$ cat config.mk
export PLATFORM = ihp-sg13g2
export DESIGN_NAME = comp_scheduler
export DESIGN_NICKNAME = d
export VERILOG_FILES = /design/src/rtl/comp_scheduler_pkg.sv /design/src/rtl/comp_scheduler_rr_task_arbiter.sv /design/src/rtl/comp_scheduler.sv
export SDC_FILE = /design/constraint.sdc
export NUM_CORES = 1
export LEC_CHECK = 0
export BUFFER_PORTS_ARGS = -buffer_cell sg13g2_buf_2
export CAP_MARGIN = 20
export CORE_ASPECT_RATIO = 1.25
export CORE_MARGIN = 18
export CORE_UTILIZATION = 27
export DETAILED_ROUTE_END_ITERATION = 6
export PLACE_DENSITY_LB_ADDON = 0.08
export SYNTH_ARGS = -nofsm -noshare
export SYNTH_HDL_FRONTEND = slang
export SYNTH_SLANG_ARGS = --single-unit
$ cat constraint.sdc
create_clock -name clk -period 6.1 [get_ports clk]
set_input_delay 1.22 -clock clk [delete_from_list [all_inputs] [get_ports clk]]
set_output_delay 1.22 -clock clk [all_outputs]
set_load 0.03 [all_outputs]
$ cat src/rtl/comp_scheduler_pkg.sv
// Shared CRC register-file dimensions, scheduler state encoding and verdict record
// used by the fingerprint comparison scheduler.
package comp_scheduler_pkg;

    localparam int CRC_KEY_WIDTH         = 4;
    localparam int CRC_KEY_SIZE          = 1 << CRC_KEY_WIDTH;
    localparam int CRC_RAM_ADDRESS_WIDTH = 8;
    localparam int FP_WIDTH_DEFAULT      = 32;

    typedef enum logic [2:0] {
        ST_IDLE,
        ST_SETTLE,
        ST_CHECK,
        ST_READ,
        ST_WAIT,
        ST_COMPARE,
        ST_REQ_RESET
    } state_t;

    typedef struct packed {
        logic [CRC_KEY_WIDTH-1:0] task_id;
        logic                     mismatch;
    } verdict_t;

endpackage

$ cat src/rtl/comp_scheduler_rr_task_arbiter.sv
// Combinational round-robin find-first-set over the per-task ready vector,
// starting one past the most recent grant and wrapping around.
module comp_scheduler_rr_task_arbiter
    import comp_scheduler_pkg::*;
(
    input  logic [CRC_KEY_SIZE-1:0]  req,
    input  logic [CRC_KEY_WIDTH-1:0] rr_last,
    output logic [CRC_KEY_WIDTH-1:0] grant,
    output logic                     grant_valid
);

    logic [CRC_KEY_WIDTH-1:0] idx;

    // Scan from farthest to nearest so the nearest set bit wins; the key-width
    // add wraps naturally because CRC_KEY_SIZE is a power of two.
    always_comb begin
        grant       = '0;
        grant_valid = 1'b0;
        idx         = '0;
        for (int i = CRC_KEY_SIZE; i >= 1; i--) begin
            idx = rr_last + CRC_KEY_WIDTH'(i);
            if (req[idx]) begin
                grant       = idx;
                grant_valid = 1'b1;
            end
        end
    end

endmodule

$ cat src/rtl/comp_scheduler.sv
// Fingerprint comparison sequencer: grants a ready task, walks paired CRC RAM
// entries at the two tails, and reports a match/mismatch verdict per task.
module comp_scheduler
    import comp_scheduler_pkg::*;
#(
    parameter int FP_WIDTH    = FP_WIDTH_DEFAULT,
    parameter int RAM_LATENCY = 1,
    parameter int MAX_BURST   = 8
) (
    input  logic                             clk,
    input  logic                             reset,
    input  logic                             enable,
    input  logic [CRC_KEY_SIZE-1:0]          fprints_ready,
    input  logic                             head0_matches_head1,
    input  logic                             tail0_matches_head0,
    input  logic                             tail1_matches_head1,
    input  logic [CRC_RAM_ADDRESS_WIDTH-1:0] comp_tail_pointer0,
    input  logic [CRC_RAM_ADDRESS_WIDTH-1:0] comp_tail_pointer1,
    input  logic                             reset_fprint_ack,
    output logic [CRC_KEY_WIDTH-1:0]         comp_task,
    output logic                             comp_increment_tail_pointer,
    output logic                             comp_reset_fprint_ready,
    output logic                             comp_mismatch_detected,
    output logic                             ram_rd_en,
    output logic [CRC_RAM_ADDRESS_WIDTH-1:0] ram_rd_addr0,
    output logic [CRC_RAM_ADDRESS_WIDTH-1:0] ram_rd_addr1,
    input  logic [FP_WIDTH-1:0]              ram_rd_data0,
    input  logic [FP_WIDTH-1:0]              ram_rd_data1,
    output logic                             status_valid,
    output logic [CRC_KEY_WIDTH-1:0]         status_task,
    output logic                             status_mismatch,
    input  logic                             status_ack
);

    localparam int BURST_W = $clog2(MAX_BURST + 1);

    state_t                   state, state_nxt;
    logic [CRC_KEY_WIDTH-1:0] rr_last, grant;
    logic                     grant_valid;
    logic [BURST_W-1:0]       burst;
    logic                     mismatch_q;
    logic [FP_WIDTH-1:0]      fp0_q, fp1_q;
    logic [RAM_LATENCY-1:0]   vld_pipe;
    verdict_t                 verdict_q;
    logic                     take_grant, stream_done, data_eq;

    comp_scheduler_rr_task_arbiter u_arb (
        .req         (fprints_ready),
        .rr_last     (rr_last),
        .grant       (grant),
        .grant_valid (grant_valid)
    );

    assign take_grant   = (state == ST_IDLE) && enable && !status_valid && grant_valid;
    assign stream_done  = tail0_matches_head0 && tail1_matches_head1 && head0_matches_head1;
    assign data_eq      = (fp0_q == fp1_q);
    assign ram_rd_addr0 = comp_tail_pointer0;
    assign ram_rd_addr1 = comp_tail_pointer1;
    assign status_task     = verdict_q.task_id;
    assign status_mismatch = verdict_q.mismatch;

    always_ff @(posedge clk or posedge reset) begin
        if (reset) state <= ST_IDLE;
        else       state <= state_nxt;
    end

    always_comb begin
        state_nxt                   = state;
        comp_increment_tail_pointer = 1'b0;
        comp_reset_fprint_ready     = 1'b0;
        comp_mismatch_detected      = 1'b0;
        ram_rd_en                   = 1'b0;
        case (state)
            ST_IDLE:   if (take_grant) state_nxt = ST_SETTLE;
            ST_SETTLE: state_nxt = ST_CHECK;
            ST_CHECK: begin
                if (stream_done)                                     state_nxt = ST_REQ_RESET;
                else if (tail0_matches_head0 || tail1_matches_head1) state_nxt = ST_IDLE;
                else if (burst == BURST_W'(MAX_BURST))               state_nxt = ST_IDLE;
                else                                                 state_nxt = ST_READ;
            end
            ST_READ: begin
                ram_rd_en = 1'b1;
                state_nxt = ST_WAIT;
            end
            ST_WAIT:   if (vld_pipe[RAM_LATENCY-1]) state_nxt = ST_COMPARE;
            ST_COMPARE: begin
                if (data_eq) begin
                    comp_increment_tail_pointer = 1'b1;
                    state_nxt                   = ST_SETTLE;
                end else begin
                    state_nxt = ST_REQ_RESET;
                end
            end
            ST_REQ_RESET: begin
                comp_reset_fprint_ready = 1'b1;
                comp_mismatch_detected  = mismatch_q;
                if (reset_fprint_ack) state_nxt = ST_IDLE;
            end
            default: state_nxt = ST_IDLE;
        endcase
    end

    // Read data is latched on the cycle the latency pipe says it is valid,
    // so the compare never depends on the RAM holding its output.
    always_ff @(posedge clk or posedge reset) begin
        if (reset) begin
            comp_task    <= '0;
            rr_last      <= CRC_KEY_WIDTH'(CRC_KEY_SIZE - 1);
            burst        <= '0;
            mismatch_q   <= 1'b0;
            fp0_q        <= '0;
            fp1_q        <= '0;
            vld_pipe     <= '0;
            verdict_q    <= '0;
            status_valid <= 1'b0;
        end else begin
            vld_pipe <= (vld_pipe << 1) | RAM_LATENCY'(ram_rd_en);
            if (take_grant) begin
                comp_task <= grant;
                rr_last   <= grant;
                burst     <= '0;
            end
            if (state == ST_CHECK) mismatch_q <= 1'b0;
            if (state == ST_WAIT && vld_pipe[RAM_LATENCY-1]) begin
                fp0_q <= ram_rd_data0;
                fp1_q <= ram_rd_data1;
            end
            if (state == ST_COMPARE) begin
                if (!data_eq)                            mismatch_q <= 1'b1;
                else if (burst != BURST_W'(MAX_BURST))   burst      <= burst + 1'b1;
            end
            if (status_valid && status_ack) status_valid <= 1'b0;
            if (state == ST_REQ_RESET && reset_fprint_ack) begin
                verdict_q    <= '{task_id: comp_task, mismatch: mismatch_q};
                status_valid <= 1'b1;
            end
        end
    end

endmodule
==> results.toml, run 1 <==
[timing]
final_max_slew_viol_count = 0
final-hold-violation-count = 0
grt_setup_unrepaired = "no"
period_needed_ns = 3.32
fin_ws_ns = 2.78
finalSetupViolCount = 0
relSlewSlack_pct = 79.8
drv_fanout = 1
period_share_pct = 54.4
max_clock_freq_ghz = 0.301
worst_pin_slew_ns = 0.507
fin_tns_setup_ns = 0
fin_worst_skew_ns = 0.00390

[run]
cap_violations = 0

[place]
hpwl_um = 24900
pre_cts_ws_ns = 2.74
port_buffers = 101
gp_congestion = 0.511

[die]
std_cell_rows = 62
core_area_sq_um = 44500
n_tap_cell = 0
die_area_sq_um = 62200
start_util_pct = 27.5
die_w_um = 227
ioPinCount = 134
die_h_um = 274

[clocking]
ctsResizeCount = 0
cts.sinks = 87
clk_latency_ns = 0.29
cts-root-buf = "buf_8"
clk_path_buf_depth = 2
cts_buffers = 17
htree_levels = 4
hold_buffers = 0
cts_tree = "built"
cts_setup_buffers = 0
clk_pin_slew_ns = 0.03

[power]
ir_drop_v = 0.00359
p_total_mw = 3.86
p_leak_nw = 2000
p_per_area_nw_per_um2 = 285

[global_routing]
antenna_found_initial = 0
grt.total_usage_pct = 6.34
use_metal4_pct = 0.228
gr-usage-metal2_pct = 15.9
grt_pass1_vias = 5991
grt_pass1_wl_um = 44500
top_usage_layer = "Metal2"
grt_max_degree = 17
overflow = 0
grt_use_metal3_pct = 9.87

[synthesis]
mappedNetlistNets = 782
synth_warnings = 1
synth.avg_cell_area_sq_um = 18.1
synth_flop_cell = "dfrbpq_1"
ys_seq_area_share_pct = 34.7
synth_area_sq_um = 12300
ys_ff_latch = 87
synth_cell_type_count = 37
syn_inst = 678

[worst_setup_path]
critPathMaxStageDelay_ns = 0.30
required_ns = 6.28
critPathMaxFanout = 8
crit_path_end_kind = "flop"
slowest_stage = "mux4_1"
start_kind = "flop"
critPathArrivalTime_ns = 3.50
crit_top_cell = "buf_1"
crit_chain = "buf_1 > buf_1 > buf_1 > buf_1 > buf_1 > mux4_1 > mux2_1 > mux2_2 > nor2_1 > nand4_1 > nor4_2 > or2_1 > buf_1 > nor4_2 > a21o_1"
path_class = "reg -> reg"

[finish]
drive_above_1_share_pct = 16.0
final_cell_mix = "mux2_1 (102), buf_2 (101), dfrbpq_1 (87)"
antenna_cells = 0
area_delta_synth_final_pct = 10.4
fill_cells = 2997
nNetsFinal = 897
final_common_cell = "mux2_1"

[run_status]
violations = "fanout limit"
status = "finished with violations"

[detailed_routing]
wl_metal2_um = 15500
metal4_length_um = 1480
wl_per_cell_um = 37.7
ant_nets = 0
drcViolationCount = 0
dr_wl_metal3_um = 13200
first_pass_iters = 5
routed_via_density = 7.00
num_vias = 5603
drt_wl_total_um = 30100
drt-initial-drc-count = 312

[hold_path]
min_path_type = "reg -> reg"
-- cell families (layout without fill, tap and decap cells) --
family | Yosys count | after routing | synth area share (%)
buffers and inverters | 105 | 227 | 9.23
muxes | 141 | 141 | 27.0
AOI/OAI and AO/OA | 101 | 101 | 8.33
and+or+nand+nor | 194 | 194 | 14.8
DFF | 87 | 87 | 34.7
xor gates and xnor gates | 50 | 50 | 5.91
-- Yosys cell counts, drive strengths merged (15+ instances only) --
cell type | instances | area [sq um]
mux2 | 103 | 1870
dfrbpq | 87 | 4260
buf | 81 | 991
nand2 | 40 | 294
o21ai | 40 | 363
mux4 | 38 | 1450
nor2 | 33 | 247
xor2 | 33 | 479
a21oi | 28 | 254
inv | 24 | 142
and2 | 19 | 172
xnor2 | 17 | 247
a22oi | 16 | 174
nand3 | 15 | 136
-- flip-flops by register name, summed over array words and instances, names as in the netlist --
register and cells:
status_task 4, fp1_q 32, vld_pipe 1, rr_last 4, mismatch_q 1, status_mismatch 1, status_valid 1, state 3
burst 4, fp0_q 32, comp_task 4
-- worst paths after layout --
check                               end  startpoint  cells after the start  slack (ns)
max                          rr_last[2]  rr_last[1]                     15        2.78
min                            burst[3]    burst[3]                      1        0.30
max reg2reg                  rr_last[2]  rr_last[1]                     15        2.78
min reg2reg                    burst[3]    burst[3]                      1        0.30
max in group asynchronous      fp1_q[6]       reset                      6        4.04
min in group asynchronous  status_valid       reset                      2        1.20
-- through the flow --
stage	instance area, sq um	hold WS (ns)	instances	util [%]
after floorplan	12300	0.270	678	-
after global routing	13500	0.309	800	30.4
after detailed placement	12700	0.290	774	28.6
final	13500	0.296	800	30.4
after CTS	13500	0.299	800	30.4
after global placement	12700	0.296	774	28.6
-- worst max-delay path: cells and delay by family, from the launching register on --
kind,cells,cell delay [ns]
buffers and inverters,6,1.42
and+or+nand+nor,5,0.75
muxes,3,0.68
DFF,1,0.25
AOI/OAI and AO/OA,1,0.11
-- routing by layer --
layer | share of wire [%] | up-vias
Metal4 | 4.9 | 4
Metal5 | 0.040 | -
Metal3 | 44 | 173
Metal2 | 51 | 2659
Metal1 | - | 2767
-- where the power goes --
part           internal [mW]  total, mW  switching, mW
registers               1.08       1.17         0.0963
logic                  0.956       2.10           1.15
clock network          0.396      0.584          0.186
-- layout make-up --
type	count	area (sq um)	area share, %
clock buffer	17	749	5.53
clock inverter	9	49.0	0.362
inverter	24	142	1.04
multi-input combinational	486	6880	50.8
sequential	87	4260	31.5
timing repair buffer	177	1470	10.8
Note: power is estimated with default switching activity, not from simulation.
==> inputs of run 2 (changes only) <==
==> constraint.sdc (replaced) <==
create_clock -name clk -period 3.3 [get_ports clk]
set_input_delay 0.66 -clock clk [delete_from_list [all_inputs] [get_ports clk]]
set_output_delay 0.66 -clock clk [all_outputs]
set_load 0.03 [all_outputs]
==> run 2 against run 1 <==
The run still ends with fanout limit unresolved. Via count shrank 1.1%. Count of clock-buffer cells in the layout stayed put. First-iteration DRC count rose by 13%. Critical endpoint unchanged.
==> results.toml, run 2 (synthesis gave the netlist of run 1 again) <==
[clocking]
ctsResizeCount = 0
clk_path_buf_depth = 2
clk_pin_slew_ns = 0.03
cts_buffers = 17
hold_buffers = 0
htree_levels = 4
cts_setup_buffers = 0
cts.sinks = 87
clk_latency_ns = 0.30
cts-root-buf = "buf_8"
cts_tree = "built"

[global_routing]
antenna_found_initial = 0
grt_pass1_vias = 5947
grt_pass1_wl_um = 44500
overflow = 0
grt.total_usage_pct = 6.30
grt_max_degree = 17

[die]
ioPinCount = 134
std_cell_rows = 62
core_area_sq_um = 44500
die_w_um = 227
die_area_sq_um = 62200
n_tap_cell = 0
start_util_pct = 27.5
die_h_um = 274

[finish]
antenna_cells = 0
nNetsFinal = 900
drive_above_1_share_pct = 16.6
post-route-cell-area_sq_um = 13600
largestRegisters = "fp0_q x32, fp1_q x32"
final_common_cell = "buf_2"
final_cell_mix = "buf_2 (106), mux2_1 (102), dfrbpq_1 (87)"
fill_cells = 2973
area_delta_synth_final_pct = 10.6

[power]
p_total_mw = 7.12
p_leak_nw = 2010
p_per_area_nw_per_um2 = 524
ir_drop_v = 0.00475

[place]
port_buffers = 101
placed_cell_area_sq_um = 12800
hpwl_um = 24700
gp_congestion = 0.534

[detailed_routing]
drcViolationCount = 0
drt_wl_total_um = 29800
num_vias = 5542
wl_metal2_um = 15600
dr.max_layer_used = "Metal4"
ant_nets = 0
metal4_length_um = 1080
wl_per_cell_um = 37.1
drt-initial-drc-count = 354
routed_via_density = 6.90
first_pass_iters = 5
dr_wl_metal3_um = 13100

[timing]
grt_setup_unrepaired = "no"
relSlewSlack_pct = 81.2
finalSetupViolCount = 0
final-hold-violation-count = 0
fin_tns_setup_ns = 0
period_share_pct = 82.0
drv_fanout = 1
max_clock_freq_ghz = 0.370
final_max_slew_viol_count = 0
period_needed_ns = 2.71
fin_worst_skew_ns = 0.0159
worst_pin_slew_ns = 0.470

[worst_setup_path]
reg2reg_depth = 11
critPathArrivalTime_ns = 2.89
path_class = "reg -> reg"
required_ns = 3.48
rrSetupSlack_ns = 0.59
start_kind = "flop"
critPathMaxFanout = 8
crit_path_end_kind = "flop"
worstReg2RegEnd = "rr_last[2]"
r2r-start = "rr_last[1]"

[run]
cap_violations = 0

[hold_path]
hold_depth = 1
hp-start = "burst[3]"
min_to = "burst[3]"
min_path_type = "reg -> reg"

[run_status]
status = "finished with violations"
violations = "fanout limit"
## run 2: report_power, final
| part | switching [mW] | internal, mW |
|---|---|---|
| clock network | 0.348 | 0.733 |
| logic | 2.08 | 1.78 |
| registers | 0.189 | 1.99 |
| total | 2.61 | 4.50 |
## run 2: per-stage QoR
step	utilization, %	worst slack [ns]	std cells	hold slack, ns
finish	30.5	0.594	803	0.299
global route	30.5	0.381	803	0.326
floorplan	-	0.927	678	0.270
CTS	30.5	0.583	803	0.301
detailed placement	28.7	0.531	777	0.286
global placement	28.7	0.651	777	0.295
## run 2: final cells by class
class / count / area, sq um / area share (%)
multi-input cells: 486 / 6880 / 50.7
clock buffers: 17 / 749 / 5.52
clock inverters: 9 / 49.0 / 0.361
flip-flops and latches: 87 / 4260 / 31.4
repair buffers: 180 / 1500 / 11.0
inverters: 24 / 142 / 1.04
## run 2: how the worst max path moves through the flow
stage	startpoint	endpoint	slack, ns	cells past startpoint
after floorplan	reset	burst[0]	0.93	1
after detailed placement	fprints_ready[1]	rr_last[2]	0.53	12
final	rr_last[1]	rr_last[2]	0.59	11
after CTS	rr_last[1]	rr_last[2]	0.58	11
after global placement	fprints_ready[3]	rr_last[2]	0.65	12
after global routing	rr_last[1]	rr_last[2]	0.38	11
## run 2: per-layer routing
| layer | track usage, % | vias to the layer above |
|---|---|---|
| Metal1 | - | 2785 |
| Metal4 | 0.194 | 0 |
| Metal2 | 15.9 | 2656 |
| Metal5 | 0 | - |
| Metal3 | 9.77 | 101 |
## run 2: critical path: stages (launching register included)
cell and delay (ns):
dfrbpq_1 0.26, buf_1 0.31, buf_1 0.27, mux4_1 0.36, mux4_1 0.29, nor2_1 0.11
nand4_1 0.15, nor4_2 0.23, or2_1 0.19, buf_1 0.21, nor4_2 0.10, a21o_1 0.12
==> inputs of run 3 (changes only) <==
==> constraint.sdc (replaced) <==
create_clock -name clk -period 2.7 [get_ports clk]
set_input_delay 0.54 -clock clk [delete_from_list [all_inputs] [get_ports clk]]
set_output_delay 0.54 -clock clk [all_outputs]
set_load 0.03 [all_outputs]
==> run 3 against run 2 <==
The flow still finishes with violations (fanout limit). Sequential power rose by 22%. Via count up 1.3%. Maximum frequency is 8.3% higher. Worst setup slack lost 0.39 ns. Clock skew fell by 0.011 ns. Hold slack worse by 0.0032 ns. Power grew 24%. Cell count increased by 2.1%. Sequential share of layout area decreased by 0.39 points. Critical path type unchanged. Critical endpoint is now comp_task[1].
==> results.toml, run 3 (synthesis gave the netlist of run 1 again) <==
[worst_setup_path]
rrSetupSlack_ns = 0.20
required_ns = 2.88
cp.buffers_inverters = 4
critPathMaxStageDelay_ns = 0.35
critPathTopFamily = "simple AND/OR/NAND/NOR gates"
slowest_stage = "nor4_1"
critPathMaxFanout = 8
critPathArrivalTime_ns = 2.68
crit_cells = 11
path_class = "reg -> reg"
crit_chain = "buf_2 > buf_2 > buf_1 > mux4_1 > mux4_1 > buf_1 > nor4_1 > nand3_1 > a221oi_1 > and4_1 > nand2b_1"
reg2reg_depth = 11
crit_path_end_kind = "flop"
start_kind = "flop"

[power]
ir_drop_v = 0.00584
p_per_area_nw_per_um2 = 641
p_leak_nw = 2000

[clocking]
ctsResizeCount = 0
htree_levels = 4
cts_tree = "built"
cts_buffers = 17
cts-root-buf = "buf_8"
clk_pin_slew_ns = 0.03
clk_path_buf_depth = 2
hold_buffers = 0
cts_setup_buffers = 0
cts.sinks = 87
clk_latency_ns = 0.29

[finish]
multiInputGateArea_sq_um = 6880
final_common_cell = "buf_2"
fill_cells = 2977
final_cell_mix = "buf_2 (109), mux2_1 (102), dfrbpq_1 (87)"
area_delta_synth_final_pct = 12.0
nNetsFinal = 917
layoutNonFillerInstCount = 820
antenna_cells = 0
largestRegisters = "fp0_q x32, fp1_q x32"
seqCellArea_sq_um = 4260
drive_above_1_share_pct = 17.0

[die]
start_util_pct = 27.5
die_area_sq_um = 62200
core_area_sq_um = 44500
die_w_um = 227
std_cell_rows = 62
ioPinCount = 134
die_h_um = 274
n_tap_cell = 0

[timing]
worst_pin_slew_ns = 0.396
max_clock_freq_ghz = 0.400
finalSetupViolCount = 0
fin_tns_setup_ns = 0
drv_fanout = 1
final-hold-violation-count = 0
period_share_pct = 92.6
grt_setup_unrepaired = "no"
period_needed_ns = 2.50
final_max_slew_viol_count = 0
fin_worst_skew_ns = 0.00523
relSlewSlack_pct = 84.2

[global_routing]
overflow = 0
grt_pass1_wl_um = 45100
grt_pass1_vias = 6038
grt_max_degree = 17
grt.total_usage_pct = 6.36
antenna_found_initial = 0

[detailed_routing]
num_vias = 5616
drt_wl_total_um = 29900
ant_nets = 0
routed_via_density = 6.85
drcViolationCount = 0
drt-initial-drc-count = 327
wl_per_cell_um = 36.5
first_pass_iters = 4

[hold_path]
hold_depth = 1
min_path_type = "reg -> reg"

[place]
post-place-cells = 794
hpwl_um = 25100
port_buffers = 101
gp_congestion = 0.528

[run_status]
violations = "fanout limit"
status = "finished with violations"

[run]
cap_violations = 0
-- run 3: changes by cell type in the layout (fill, tap and decap cells not counted), sizes merged --
cell / delta
buf: +17
-- run 3: power breakdown --
group | total, mW | internal, mW | switching, mW
combinational | 4.83 | 2.25 | 2.58
clock | 1.32 | 0.896 | 0.423
sequential | 2.67 | 2.43 | 0.237
-- run 3: layout make-up --
cell class | instances | area share, %
Clock buffer | 17 | 5.45
Clock inverter | 9 | 0.356
Inverter | 24 | 1.03
Multi-Input combinational cell | 486 | 50.0
Sequential cell | 87 | 31.0
Timing Repair Buffer | 197 | 12.1
-- run 3: through the flow --
stage | worst slack, ns | util (%) | hold slack (ns) | total power, mW | area [sq um]
after floorplan | 0.447 | - | 0.270 | 6.45 | 12300
after global placement | 0.183 | 29.1 | 0.295 | 7.54 | 12900
after detailed placement | 0.193 | 29.1 | 0.290 | 7.50 | 12900
after CTS | 0.234 | 30.9 | 0.300 | 8.85 | 13700
after global routing | 0.0270 | 30.9 | 0.329 | 9.36 | 13700
final | 0.201 | 30.9 | 0.296 | 8.82 | 13700
-- run 3: metal layers --
metal   part of all wire (%)  global-route usage, %  wire [um]
Metal2                    53                   15.9      15700
Metal3                    44                   9.94      13200
Metal4                   3.4                  0.187       1010
Metal5                 0.033                      0         10
-- run 3: worst paths after layout --
kind | startpoint | endpoint
hold / removal | burst[3] | burst[3]
max in group asynchronous | reset | fp1_q[20]
min in group asynchronous | reset | state[2]
setup / recovery | rr_last[2] | comp_task[1]
hold reg to reg | burst[3] | burst[3]
setup reg to reg | rr_last[2] | comp_task[1]
-- run 3: worst reg2reg max path, delay by kind of cell (launching register included) --
family / cells / stage delay [ns]
flops: 1 / 0.30
simple gates: 4 / 0.83
buf+inv: 4 / 0.63
compound gates: 1 / 0.20
mux: 2 / 0.43
